`config.mk`:
```
export PLATFORM = asap7
export DESIGN_NAME = ifu_prefetch_fifo
export DESIGN_NICKNAME = d
export VERILOG_FILES = /design/src/rtl/ifu_prefetch_fifo.sv
export SDC_FILE = /design/constraint.sdc
export NUM_CORES = 1
export LEC_CHECK = 0
export BUFFER_PORTS_ARGS = -buffer_cell BUFx4_ASAP7_75t_R
export CORE_MARGIN = 1.5
export CORE_UTILIZATION = 65
export CORNER = BC
export CTS_BUF_LIST = BUFx4_ASAP7_75t_R
export DETAILED_ROUTE_END_ITERATION = 12
export GPL_ROUTABILITY_DRIVEN = 0
export PLACE_DENSITY = 0.89
export SLEW_MARGIN = 20
export SYNTH_ARGS = -nofsm -noshare
export SYNTH_HDL_FRONTEND = slang
export SYNTH_SLANG_ARGS = --single-unit
```
`constraint.sdc`:
```
# times in ps, capacitances in fF
create_clock -name clk -period 410 [get_ports clk]
set_input_delay 20.5 -clock clk [delete_from_list [all_inputs] [get_ports clk]]
set_output_delay 20.5 -clock clk [all_outputs]
set_load 2 [all_outputs]
```
`src/rtl/ifu_prefetch_fifo.sv`:
```
// ifu_prefetch_fifo
// -----------------
// Instruction-prefetch buffer between the IFU fetch request path and the
// decode/issue stage. All DEPTH entries are usable (pointers carry a wrap
// bit), occupancy is tracked in a registered count, and a synchronous flush
// empties the buffer on a branch redirect.
//
// Optional feature: define IFU_PREFETCH_FIFO_STATS_EN to add the max_level
// high-water-mark output.
//
// Handshake: a write is taken on any cycle with wr_en high and either
// wr_ready high or a read accepted in the same cycle; a read is taken on any
// cycle with rd_en high and the FIFO non-empty, and its data appears on
// rd_data with rd_valid high exactly one cycle later. Requests that are not
// taken set the sticky overflow/underflow flags. Flush overrides both.
//
// Ports:
//   clk, rstn          clock, asynchronous active-low reset
//   flush              discard all contents next cycle
//   wr_en, wr_data     write request and data; wr_ready = !full
//   rd_en              read request
//   rd_valid, rd_data  registered read response (rd_data holds when idle)
//   level              occupancy 0..DEPTH
//   empty, full        level == 0 / level == DEPTH
//   almost_full        level >= AF_LEVEL
//   almost_empty       level <= AE_LEVEL
//   overflow           sticky: a write was rejected
//   underflow          sticky: a read was rejected
//   err_clr            clears the sticky flags (and max_level when present)
//   max_level          (stats build only) highest level seen since clear
module ifu_prefetch_fifo #(
    parameter int DATA_W   = 32,
    parameter int DEPTH    = 16,
    parameter int AF_LEVEL = 12,
    parameter int AE_LEVEL = 2
) (
    input  logic                     clk,
    input  logic                     rstn,
    input  logic                     flush,
    input  logic                     wr_en,
    input  logic [DATA_W-1:0]        wr_data,
    output logic                     wr_ready,
    input  logic                     rd_en,
    output logic                     rd_valid,
    output logic [DATA_W-1:0]        rd_data,
    output logic [$clog2(DEPTH):0]   level,
    output logic                     empty,
    output logic                     full,
    output logic                     almost_full,
    output logic                     almost_empty,
    output logic                     overflow,
    output logic                     underflow,
    input  logic                     err_clr
`ifdef IFU_PREFETCH_FIFO_STATS_EN
    ,
    output logic [$clog2(DEPTH):0]   max_level
`endif
);

    localparam int AW = $clog2(DEPTH);
    localparam int PW = AW + 1;

    logic [DATA_W-1:0] mem_q [DEPTH];

    logic [PW-1:0]     wr_ptr_q, wr_ptr_d;
    logic [PW-1:0]     rd_ptr_q, rd_ptr_d;
    logic [PW-1:0]     count_q, count_d;
    logic [DATA_W-1:0] rd_data_q, rd_data_d;
    logic              rd_valid_q, rd_valid_d;
    logic              ovf_q, ovf_d;
    logic              unf_q, unf_d;

    logic              rd_fire, wr_fire;
    logic              ovf_set, unf_set;

    // Status decode from the registered count only.
    assign empty        = (count_q == '0);
    assign full         = (count_q == PW'(DEPTH));
    assign almost_full  = (count_q >= PW'(AF_LEVEL));
    assign almost_empty = (count_q <= PW'(AE_LEVEL));
    assign wr_ready     = ~full;
    assign level        = count_q;
    assign rd_valid     = rd_valid_q;
    assign rd_data      = rd_data_q;
    assign overflow     = ovf_q;
    assign underflow    = unf_q;

    // Flush masks both requests, so nothing moves and no flag is set.
    // A full FIFO still takes a write when a read frees a slot this cycle;
    // an empty FIFO never forwards the incoming word to the reader.
    assign rd_fire = ~flush & rd_en & ~empty;
    assign wr_fire = ~flush & wr_en & (~full | rd_fire);
    assign ovf_set = ~flush & wr_en & ~wr_fire;
    assign unf_set = ~flush & rd_en & ~rd_fire;

    always_comb begin
        wr_ptr_d   = wr_ptr_q;
        rd_ptr_d   = rd_ptr_q;
        count_d    = count_q;
        rd_data_d  = rd_data_q;
        rd_valid_d = rd_fire;
        if (flush) begin
            wr_ptr_d = '0;
            rd_ptr_d = '0;
            count_d  = '0;
        end else begin
            if (wr_fire) wr_ptr_d = wr_ptr_q + PW'(1);
            if (rd_fire) begin
                rd_ptr_d  = rd_ptr_q + PW'(1);
                rd_data_d = mem_q[rd_ptr_q[AW-1:0]];
            end
            count_d = count_q + PW'(wr_fire) - PW'(rd_fire);
        end
        // A set event in the clear cycle wins.
        ovf_d = (ovf_q & ~err_clr) | ovf_set;
        unf_d = (unf_q & ~err_clr) | unf_set;
    end

    always_ff @(posedge clk or negedge rstn) begin
        if (!rstn) begin
            wr_ptr_q   <= '0;
            rd_ptr_q   <= '0;
            count_q    <= '0;
            rd_data_q  <= '0;
            rd_valid_q <= 1'b0;
            ovf_q      <= 1'b0;
            unf_q      <= 1'b0;
        end else begin
            wr_ptr_q   <= wr_ptr_d;
            rd_ptr_q   <= rd_ptr_d;
            count_q    <= count_d;
            rd_data_q  <= rd_data_d;
            rd_valid_q <= rd_valid_d;
            ovf_q      <= ovf_d;
            unf_q      <= unf_d;
        end
    end

    // Storage is not reset; stale words are never readable because the
    // count gates every read.
    always_ff @(posedge clk) begin
        if (wr_fire) mem_q[wr_ptr_q[AW-1:0]] <= wr_data;
    end

`ifdef IFU_PREFETCH_FIFO_STATS_EN
    logic [PW-1:0] max_q, max_d;

    always_comb begin
        max_d = max_q;
        if (err_clr)             max_d = count_d;
        else if (count_d > max_q) max_d = count_d;
    end

    always_ff @(posedge clk or negedge rstn) begin
        if (!rstn) max_q <= '0;
        else       max_q <= max_d;
    end

    assign max_level = max_q;
`endif

    // The count and the wrap-bit pointer distance must always agree.
    assert property (@(posedge clk) disable iff (!rstn)
        count_q == PW'(wr_ptr_q - rd_ptr_q));

endmodule

```
Word-level counts from Yosys, hierarchy flattened
Memory sizes are Yosys's and may differ from the RTL's. A register that Yosys moved wholly into a read port is not among the register bits. Index checks and enable logic that the tools add are counted. W data, S select, Z words.

Bits in registers: 18. Bits in latches: 0. Memory bits (writable): 512. Bits in read-only memories: 0. Bits of input ports: 38. Output and inout bits: 45. Logic and storage cells: 43. Memories kept: 1.

Memories: mem_q (depth 16, width 32, rd ports 1, clocked after Yosys merged registers in 1, write ports 1, line 63) `logic [DATA_W-1:0] mem_q [DEPTH];`.

$add $sub $neg: 4. Multipliers: 0. Divide/modulo/power cells: 0. Magnitude comparators: 2. Equal/unequal tests: 1. Shift operators: 0. Multiplexer cells: 7. Bitwise logic cells: 17. Reduce and logical (&&, ||, !) cells: 5.

Operators with widths (count): $mux W5 (5); $add A5 B1 Y5 const B (2); $and A1 B1 Y1 (8); $not A1 Y1 (6); $add A5 B1 Y5 (1); $eq A5 B5 Y1 const B (1); $ge A5 B4 Y1 const B (1); $le A5 B2 Y1 const B (1); $logic_not A5 Y1 (1); $sub A5 B1 Y5 (1); $reduce_bool A2 Y1 (2); $or A1 B1 Y1 (3); $mux W1 (2); $reduce_and A2 Y1 (1); $logic_not A1 Y1 (1).

Logic depth before layout (Yosys ltp)
Gate-level depths: netlist (run 1).

Depth in word-level cells: 8. Depth in mapped cells: 13. Gate-level depth less buffers: 10.

Worst setup path after synthesis (run 1)
No wires, ideal clock.

Path type: flip-flop to flip-flop. Start point: register count_q[1] (netlist: level[1]). End point: register count_q[2] (netlist: level[2]). Library setup time: 14.6 ps. Arrival time: 276.5 ps. Data required time: 395.4 ps. Path slack: 118.8 ps. Cell stages (with the launch flop): 13. Path through: DFFASRHQNx1 -> BUFx6f -> AND5x2 -> OR3x1 -> BUFx6f -> INVx3 -> BUFx4f -> OR3x1 -> AO21x1 -> FAx1 -> XNOR2x2 -> XNOR2x2 -> AND2x2.

Longest elaborated chain between the ends: 8.

Ends and longest elaborated chain: from (decl) (line 67) `logic [PW-1:0] count_q, count_d;`; from (signal assigned) (line 131) `count_q <= count_d;`; $logic_not A5 Y1 (*) (line 77) `assign empty = (count_q == '0);`; named net empty (line 47) `output logic empty,`; $not A1 Y1 (*) (line 91) `assign rd_fire = ~flush & rd_en & ~empty;`; $and A1 B1 Y1 (*) (line 91); $or A1 B1 Y1 (line 92) `assign wr_fire = ~flush & wr_en & (~full | rd_fire);`; $and A1 B1 Y1 (line 92); $add A5 B1 Y5 (line 112) `count_d = count_q + PW'(wr_fire) - PW'(rd_fire);`; $sub A5 B1 Y5 (*) (line 112); $mux W5 (*) (line 102) `if (flush) begin`; named net count_d[2] (line 67).

Mark *: on every way through the listed nets, which the timed path passes. The rest lies on a longest branch. A chain may end at the register's enable or synchronous reset.

==> results of run 1 <==
==> power groups by stage <==
| stage | combinational, mW | clock, mW | sequential (mW) |
|---|---|---|---|
| 4_1_cts | 1.99 | 1.50 | 2.88 |
| 2_1_floorplan | 1.75 | 0 | 2.91 |
| 5_1_grt | 2.08 | 1.57 | 2.90 |
| 3_5_place_dp | 1.95 | 0 | 2.95 |
| 3_3_place_gp | 1.92 | 0 | 2.94 |
| 6_report | 2.00 | 1.50 | 2.88 |
==> routing by layer <==
metal	track usage (%)	share of wire (%)
M7	0	0
M6	0	0
M5	2.34	2.5
M4	2.52	12
M3	26.1	52
M2	27.5	34
==> layout make-up <==
| class | instances | area share, % |
|---|---|---|
| well taps | 176 | 1.29 |
| repair buffers | 262 | 5.94 |
| multi-input cells | 1748 | 42.9 |
| clock inverters | 21 | 0.320 |
| flip-flops and latches | 560 | 42.3 |
| clock buffers | 129 | 3.32 |
| inverters | 310 | 3.44 |
| tie cells | 48 | 0.530 |
==> kinds of logic (layout without fill, tap and decap cells) <==
| logic type | count (synthesis) | after routing | synth area share, % |
|---|---|---|---|
| AOI/OAI and AO/OA | 910 | 910 | 25.5 |
| and+or+nand+nor | 832 | 832 | 19.7 |
| buffers and inverters | 568 | 722 | 9.65 |
| DFF | 560 | 560 | 44.9 |
| xor gates and xnor gates | 5 | 5 | 0.219 |
| adders and majority gates | 1 | 1 | 0.0547 |
| other | 1 | 48 | 0.0117 |
==> Yosys cell counts (all sizes together) <==
library cell | instances | area share, %
AOI21 | 1 | 0.031
FA | 1 | 0.055
OR2 | 3 | 0.070
AND5 | 1 | 0.078
DFFHQN | 512 | 40
OA21 | 290 | 7.9
AND4 | 9 | 0.25
AO21 | 293 | 6.9
OR4 | 10 | 0.27
DFFASRHQN | 48 | 4.9
OA211 | 257 | 8.0
XNOR2 | 5 | 0.22
OR5 | 3 | 0.094
OAI21 | 2 | 0.062
OR3 | 6 | 0.14
AO32 | 2 | 0.062
AND3 | 11 | 0.27
INV | 310 | 3.6
NAND2 | 523 | 12
TIEHI | 1 | 0.012
NOR2 | 260 | 6.1
AO31 | 1 | 0.062
BUF | 258 | 6.0
AND2 | 6 | 0.14
OA33 | 64 | 2.5
==> worst max-delay path, stage by stage (launching register included) <==
cell,delay [ps]
DFFASRHQNx1,66
BUFx6f,29
BUFx6f,37
NAND2x1,27
OA211x2,23
OA33x2,21
AO21x1,14
OA21x2,16
==> worst paths after layout <==
check / startpoint / end / slack [ps] / depth (start not counted)
min in group asynchronous: rstn / rd_data[15]$_DFFE_PN0P_ / 10 / 4
setup / recovery: rd_ptr_q[0]$_DFFE_PN0P_ / rd_data[9]$_DFFE_PN0P_ / 114 / 7
hold reg to reg: mem_q[9][4]$_DFFE_PP_ / mem_q[9][4]$_DFFE_PP_ / 45 / 2
setup reg to reg: rd_ptr_q[0]$_DFFE_PN0P_ / rd_data[9]$_DFFE_PN0P_ / 114 / 7
hold / removal: wr_data[14] / mem_q[8][14]$_DFFE_PP_ / 5 / 4
max in group asynchronous: rstn / wr_ptr_q[0]$_DFFE_PN0P_ / 339 / 4
==> flip-flops by register name, summed over array words and instances (netlist names) <==
name       count
underflow      1
overflow       1
wr_ptr_q       4
rd_ptr_q       4
rd_data       32
mem_q        512
level          5
rd_valid       1
==> timing repair <==
action                    in CTS  in global routing
setup buffers                  0                  0
hold endpoints to repair     575                  8
hold buffers                 132                  2
==> metrics.md, run 1 <==
| Metric | Value |
|---|---|
| CP max FO | `between 70 and 80` |
| Startpoint types | `flip-flop` |
| Starting density of the core | `65.7%` |
| RSZ-0062 raised after global routing | `no` |
| Largest net degree at the start of global routing | `approximately 130` |
| Root buf cell | `BUFx4` |
| Share of layout cells above drive strength 1 | `34.4%` |
| # placed instances | `2970` |
| Final setup skew | `5.73 ps` |
| Die X | `27.0 µm` |
| PnR worst setup slack | `114 ps` |
| Most common cell after layout, fill and taps aside | `NAND2x1` |
| Fin. max-slew vios | `0` |
| Synth Instances | `2877` |
| Area occupied by multi-input gates | `~170 µm²` |
| Register area | `167 µm²` |
| DIE AREA | `727 µm²` |
| DR WL/cell | `2.30 µm` |
| Port Buffers | `82` |
| Worst slew margin | `28.9%` |
| Finished Cell Area | `396 µm²` |
| Peak supply drop | `5.53 mV` |
| Pint | `4.43 mW` |
| Worst skew pair latency | `roughly 80 ps` |
| Worst Hold Class | `primary input to flip-flop` |
| Hold Slack | `4.97 ps` |
| Fin util | `69.7%` |
| Seq cells post-synth | `560` |
| Sequential Power Share | `45.1%` |
| Switching pwr | `1.95 mW` |
| Core area | `roughly 570 µm²` |
| CTS buffer count | `92` |
| Switching share of power | `30.5%` |
| Status | `complete, no violations` |
| Detail Placement HPWL | `4370 µm` |
| Fillers | `2687` |
| Vias in the first global route | `between 20000 and 25000` |
| Number of DRC violations after detailed-routing iteration 0 | `around 690` |
| Most frequent cells in the layout | `NAND2x1 (523), DFFHQNx1 (512), INVx1 (308)` |
| Clock buffer depth | `3` |
| Mapped cell area | `approximately 370 µm²` |
| H-tree levels | `3` |
| Final min period | `296 ps` |
| DR vias | `25500` |
| Wl on M2 | `2540 µm` |
| Placed instance area | `372 µm²` |
| Avg Cell Area, Syn | `0.130 µm²` |
| Leak | `approximately 260 nW` |
| Design Power | `about 6.4 mW` |
| Clock Power Share | `between 20% and 30%` |
| Antenna fix cells | `0` |
| First-pass GRT wire length | `approximately 12000 µm` |
| Nets | `3061` |
| Area growth, synth to finish | `6.16%` |
| Critical path class | `flip-flop to flip-flop` |
| Clk sinks | `560` |
| Post-DR vias/cell | `7.83` |
| Combinational Power Share | `31.4%` |
| Clock-pin transition on the worst setup and hold timing paths | `approximately 14 ps` |
| DP Worst Slack | `123 ps` |
| M3 wire length | `~3800 µm` |
| PwrDens | `16100 mW/mm²` |
| Netlist cell types | `32` |
| Global route total overflow | `0` |
| M4 routed wirelength | `885 µm` |
| Final hold violation count | `0` |
| Layout Cells excl Fill | `3254` |
| Global Route Usage Sum | `12.1%` |
| Fmax | `about 3.4 GHz` |
| DRT Pass-1 Iters | `4` |
| MaxCap Viol Count | `0` |
| Proportion of synthesized chip area in sequential cells | `44.9%` |
| Antenna Nets Post-Route | `0` |
| Final Cycle Share | `72.2%` |
| Io pins | `83` |
| Worst-Margin Slew | `228 ps` |
| # rows | `88` |
| Worst EP arrival | `359 ps` |
| CTS tree | `done` |
| Synth warn | `1` |
| Final setup TNS | `0 ps` |
| CP Capture Type | `flip-flop` |
| Die height | `27.0 µm` |
| Worst Path Required | `473 ps` |
| DRC | `0` |
| Post-CTS Resized | `0` |
| Setup violators final | `0` |
| Drt total wl | `7470 µm` |
Power figures use the tool's default switching activity.
==> run 2: changes to the inputs <==
--- a/config.mk
+++ b/config.mk
@@ -7,12 +7,12 @@
 export LEC_CHECK = 0
 export BUFFER_PORTS_ARGS = -buffer_cell BUFx4_ASAP7_75t_R
 export CORE_MARGIN = 1.5
-export CORE_UTILIZATION = 65
+export CORE_UTILIZATION = 64
 export CORNER = BC
 export CTS_BUF_LIST = BUFx4_ASAP7_75t_R
 export DETAILED_ROUTE_END_ITERATION = 12
 export GPL_ROUTABILITY_DRIVEN = 0
-export PLACE_DENSITY = 0.89
+export PLACE_DENSITY = 0.88
 export SLEW_MARGIN = 20
 export SYNTH_ARGS = -nofsm -noshare
 export SYNTH_HDL_FRONTEND = slang
==> constraint.sdc (replaced) <==
# times in ps, capacitances in fF
create_clock -name clk -period 290 [get_ports clk]
set_input_delay 14.5 -clock clk [delete_from_list [all_inputs] [get_ports clk]]
set_output_delay 14.5 -clock clk [all_outputs]
set_load 2 [all_outputs]
==> run 2 against run 1 <==
Effect of this change:
- utilization decreased by 0.22 points
- first-iteration DRC count up 5.1%
- die area grew 1.4%
- highest routed layer unchanged
- largest power group unchanged
==> metrics.md, run 2 (synthesis results as in run 1) <==
| Metric | Value |
|---|---|
| Status | `complete, no violations` |
| CP peak stage delay | `roughly 58 ps` |
| DRT Pass-1 Iters | `4` |
| Global route total overflow | `0` |
| CP Capture Type | `flip-flop` |
| Clock-pin transition on the worst setup and hold timing paths | `14 ps` |
| CP max FO | `6` |
| Antenna Nets Post-Route | `0` |
| Starting density of the core | `between 60% and 70%` |
| FF-to-FF Start | `level[3]$_DFF_PN0_` |
| Root buf cell | `BUFx4` |
| Final setup skew | `about 6.0 ps` |
| Largest net degree at the start of global routing | `between 100 and 150` |
| Worst Hold Class | `primary input to flip-flop` |
| # rows | `89` |
| Placed instance area | `376 µm²` |
| Peak supply drop | `10.6 mV` |
| Final setup TNS | `0 ps` |
| Fmax | `3.69 GHz` |
| Die X | `between 20 and 30 µm` |
| First-pass GRT wire length | `11800 µm` |
| Worst Path Required | `358 ps` |
| Clock buffer depth | `3` |
| Worst skew pair latency | `80 ps` |
| DIE AREA | `737 µm²` |
| Port Buffers | `82` |
| Worst slew margin | `between 30% and 40%` |
| Final hold violation count | `0` |
| Most frequent cells in the layout | `NAND2x1 (523), DFFHQNx1 (512), INVx1 (308)` |
| Io pins | `83` |
| Max reg flops | `512` |
| Worst setup startpoint | `level[3]$_DFF_PN0_` |
| Nets | `3106` |
| Global Route Usage Sum | `12.0%` |
| Crit path max-delay family | `simple AND/OR/NAND/NOR gates` |
| Setup violators final | `0` |
| Leak | `around 270 nW` |
| Area growth, synth to finish | `7.99%` |
| Clk sinks | `560` |
| CTS buffer count | `92` |
| Share of layout cells above drive strength 1 | `35.6%` |
| Antenna fix cells | `0` |
| Final min period | `271 ps` |
| DRC | `0` |
| Crit-path slowest cell | `DFFASRHQNx1` |
| Most common cell after layout, fill and taps aside | `NAND2x1` |
| H-tree levels | `3` |
| Worst-Margin Slew | `214 ps` |
| Die height | `27.2 µm` |
| Fin util | `69.5%` |
| DR vias | `around 26000` |
| Worst EP arrival | `338 ps` |
| Fin. max-slew vios | `0` |
| Post-CTS Resized | `0` |
| Detail Placement HPWL | `~4400 µm` |
| Number of DRC violations after detailed-routing iteration 0 | `720` |
| MaxCap Viol Count | `0` |
| DR WL/cell | `2.24 µm` |
| Core area | `580 µm²` |
| Finished Cell Area | `403 µm²` |
| Min-Delay Startpoint | `wr_data[7]` |
| CTS tree | `done` |
| Vias in the first global route | `around 24000` |
| Buf/Inv on CP | `1` |
| RSZ-0062 raised after global routing | `no` |
| PwrDens | `22900 mW/mm²` |
| Final Cycle Share | `93.4%` |
| Post-DR vias/cell | `about 7.7` |
| Cells along the critical path | `AND5x2, OR3x1, INVx3, OR3x1, AO21x1, FAx1, XNOR2x2, XNOR2x2, AND2x2` |
| Startpoint types | `flip-flop` |
| Critical path class | `flip-flop to flip-flop` |
| Drt total wl | `7440 µm` |
-- run 2: changes by cell type in the layout (fill, tap and decap cells not counted) --
cell	change
BUFx2	+21
BUFx24	+4
BUFx3	+12
BUFx4	+12
BUFx6f	+8
INVx2	+2
INVx3	-1
-- run 2: report_power, final --
| part | internal [mW] | leakage (nW) | switching (mW) |
|---|---|---|---|
| clock | 1.17 | 11.5 | 1.07 |
| combinational | 1.58 | 180 | 1.35 |
| sequential | 3.70 | 73.9 | 0.354 |
| total | 6.44 | 265 | 2.77 |
-- run 2: final cells by class --
cell class                 instances  area (µm²)
fill                            2664         177
multi-input combinational       1748         170
sequential                       560         167
timing repair buffer             307        29.1
clock buffer                     141        14.4
inverter                         310        13.6
tap                              178        5.19
tie                               48        2.10
clock inverter                    22        1.31
-- run 2: final timing paths --
kind	endpoint	depth (start not counted)	slack [ps]
min in group asynchronous	rd_data[16]$_DFFE_PN0P_	5	12
worst max register to register	level[2]$_DFF_PN0_	9	19
max in group asynchronous	rd_data[1]$_DFFE_PN0P_	5	218
worst min register to register	mem_q[1][20]$_DFFE_PP_	2	45
worst max-delay path	level[2]$_DFF_PN0_	9	19
worst min-delay path	mem_q[3][7]$_DFFE_PP_	5	6
-- run 2: stage by stage --
stage / instances / total power, mW / setup slack [ps] / hold slack (ps)
after floorplan: 2924 / 6.58 / 2.47 / -2.40
after global placement: 2996 / 6.92 / 26.3 / 31.0
after detailed placement: 2996 / 6.96 / 22.5 / 30.8
after CTS: 3310 / 9.20 / 20.9 / 1.30
after global routing: 3314 / 9.46 / 11.0 / 0.141
final: 3314 / 9.22 / 19.1 / 6.01
-- run 2: worst register-to-register path: stages (launching register included) --
cell and delay (ps):
DFFASRHQNx1 58, AND5x2 37, OR3x1 21, INVx3 7
OR3x1 19, AO21x1 18, FAx1 32, XNOR2x2 34
XNOR2x2 21, AND2x2 14
-- run 2: timing repair --
action                                 CTS  global route
endpoints found under the hold margin  576             4
hold buffers                           151             4
setup buffers                            0             0
-- run 2: routing by layer --
metal  routed length, µm  share of wire, %  GRT usage [%]
M4                   837                11           2.49
M3                  3830                52           26.0
M5                   203               2.7           2.41
M2                  2570                34           27.2
M6                     0                 0              0
M7                     0                 0              0
==> run 3: changes to the inputs <==
--- a/config.mk
+++ b/config.mk
@@ -12,6 +12,7 @@
 export CTS_BUF_LIST = BUFx4_ASAP7_75t_R
 export DETAILED_ROUTE_END_ITERATION = 12
 export GPL_ROUTABILITY_DRIVEN = 0
+export HOLD_SLACK_MARGIN = 12.0
 export PLACE_DENSITY = 0.88
 export SLEW_MARGIN = 20
 export SYNTH_ARGS = -nofsm -noshare
==> run 3 against run 2 <==
Effect of this change:
- non-clock buffer count increased by 33
- register-to-register slack got worse by 7 ps
- sequential power about the same
- cell area increased by 0.60%
- first-iteration DRC count decreased by 1.7%
- highest routed layer unchanged
==> metrics.md, run 3 (synthesis results as in run 1) <==
| Metric | Value |
|---|---|
| Status | `complete, no violations` |
| Buf/Inv on CP | `1` |
| Fmax | `approximately 3.6 GHz` |
| Cells along the critical path | `BUFx3, AND3x2, AND3x2, OR3x1, AO21x1, FAx1, NAND2x1, OAI21x1, XNOR2x2, AND2x2` |
| PnR worst setup slack | `around 12 ps` |
| Clock buffer depth | `3` |
| Min-Delay Startpoint | `wr_data[7]` |
| Root buf cell | `BUFx4` |
| Post-DR vias/cell | `about 7.7` |
| Final hold violation count | `0` |
| Worst Path Required | `358 ps` |
| CP Capture Type | `flip-flop` |
| Setup violators final | `0` |
| Sequential Power Share | `a little over two fifths` |
| Crit path max-delay family | `simple AND/OR/NAND/NOR gates` |
| Most common cell after layout, fill and taps aside | `NAND2x1` |
| Leak | `about 270 nW` |
| Clock-pin transition on the worst setup and hold timing paths | `between 10 and 15 ps` |
| DR vias | `25800` |
| # placed instances | `2996` |
| Most frequent cells in the layout | `NAND2x1 (523), DFFHQNx1 (512), INVx1 (308)` |
| Clock Power Share | `24.2%` |
| Max reg flops | `512` |
| Switching share of power | `30.1%` |
| R2R Path End | `level[4]$_DFF_PN0_` |
| Fillers | `2652` |
| MaxCap Viol Count | `0` |
| Crit-path slowest cell | `DFFASRHQNx1` |
| Antenna Nets Post-Route | `0` |
| RSZ-0062 raised after global routing | `no` |
| # rows | `89` |
| Worst-Margin Slew | `approximately 220 ps` |
| Die X | `27.2 µm` |
| Worst skew pair latency | `80 ps` |
| DRT Pass-1 Iters | `4` |
| DIE AREA | `between 700 and 800 µm²` |
| Global Route Usage Sum | `between 10% and 20%` |
| Final setup skew | `6.14 ps` |
| DRC | `0` |
| Design Power | `9.23 mW` |
| Number of DRC violations after detailed-routing iteration 0 | `708` |
| Hold Path Stages | `6` |
| Reg2reg path depth | `10` |
| Port Buffers | `82` |
| Fin. max-slew vios | `0` |
| PwrDens | `22800 mW/mm²` |
| CP max FO | `12` |
| Area growth, synth to finish | `8.63%` |
| Share of layout cells above drive strength 1 | `36.3%` |
| Final min period | `278 ps` |
| Switching pwr | `2.78 mW` |
| Worst EP arrival | `around 350 ps` |
| Die height | `27.2 µm` |
| Layout Cells excl Fill | `3347` |
| Startpoint types | `flip-flop` |
| DP Worst Slack | `roughly 23 ps` |
| Clk sinks | `560` |
| Largest net degree at the start of global routing | `131` |
| Vias in the first global route | `23900` |
| Critical path class | `flip-flop to flip-flop` |
| H-tree levels | `3` |
| Final Cycle Share | `95.8%` |
| CP most frequent cell | `AND3x2` |
| Reg2reg setup slack | `roughly 12 ps` |
| CTS tree | `done` |
| Global route total overflow | `0` |
| CTS buffer count | `92` |
| Final setup TNS | `0 ps` |
| Worst slew margin | `32.7%` |
| Combinational Power Share | `31.8%` |
| Nets | `3139` |
| Antenna fix cells | `0` |
| CP peak stage delay | `around 45 ps` |
| DR WL/cell | `2.24 µm` |
| Core area | `580 µm²` |
| First-pass GRT wire length | `roughly 12000 µm` |
| Detail Placement HPWL | `~4400 µm` |
| Worst Hold Class | `primary input to flip-flop` |
| FF-to-FF Start | `level[2]$_DFF_PN0_` |
| Fin util | `69.9%` |
| Starting density of the core | `64.4%` |
| Peak supply drop | `10.6 mV` |
| Worst setup startpoint | `level[2]$_DFF_PN0_` |
| Io pins | `83` |
| Pint | `6.45 mW` |
| Drt total wl | `7500 µm` |
| WHS Endpoint | `mem_q[3][7]$_DFFE_PP_` |
==> run 3: cell count changes in the layout (fill, tap and decap cells not counted) <==
cell | previous run | this run
BUFx2 | 155 | 188
==> run 3: per-stage QoR <==
| step | hold WS, ps | area [µm²] |
|---|---|---|
| global route | 12.2 | 406 |
| floorplan | -2.40 | 375 |
| global placement | 31.0 | 376 |
| finish | 18.3 | 406 |
| CTS | 12.6 | 405 |
| detailed placement | 30.8 | 376 |
==> run 3: power by group through the flow <==
stage          logic, mW  registers, mW  clock network (mW)
2_1_floorplan       2.47           4.11                   0
3_3_place_gp        2.78           4.14                   0
3_5_place_dp        2.81           4.15                   0
4_1_cts             2.92           4.06                2.24
5_1_grt             3.05           4.08                2.34
6_report            2.93           4.06                2.24
==> run 3: layout make-up <==
class / instances / area [µm²] / share of cell area, %
Clock inverter: 22 / 1.31 / 0.324
Timing Repair Buffer: 340 / 31.5 / 7.76
Tap cell: 178 / 5.19 / 1.28
Tie cell: 48 / 2.10 / 0.518
Multi-Input combinational cell: 1748 / 170 / 41.9
Sequential cell: 560 / 167 / 41.3
Inverter: 310 / 13.6 / 3.36
Clock buffer: 141 / 14.4 / 3.55
==> run 3: timing repair <==
action,CTS,global route
hold buffers,186,2
setup buffers,0,0
gates resized for setup,0,0
endpoints found under the hold margin,576,3
==> run 3: per-layer routing <==
metal / routed length, µm / global-route usage, % / share of wire, % / vias to the layer above
M1: - / - / - / 9954
M2: 2580 / 27.5 / 34 / 13900
M3: 3860 / 26.2 / 51 / 1707
M4: 853 / 2.46 / 11 / 242
M5: 206 / 2.48 / 2.7 / 0
M6: 0 / 0 / 0 / 0
M7: 0 / 0 / 0 / -
==> run 3: worst max-delay path by stage <==
stage,endpoint,cells past startpoint,slack (ps)
5_1_grt,level[4]$_DFF_PN0_,10,8
2_1_floorplan,level[2]$_DFF_PN0_,12,2
3_5_place_dp,level[4]$_DFF_PN0_,10,23
6_report,level[4]$_DFF_PN0_,10,12
3_3_place_gp,level[2]$_DFF_PN0_,9,26
4_1_cts,level[4]$_DFF_PN0_,10,21
==> run 3: worst reg2reg max path, stage by stage, from the launching register on <==
cell and delay [ps]:
DFFASRHQNx1 45, BUFx3 21, AND3x2 28, AND3x2 37, OR3x1 17, AO21x1 18, FAx1 29, NAND2x1 23
OAI21x1 12, XNOR2x2 23, AND2x2 14
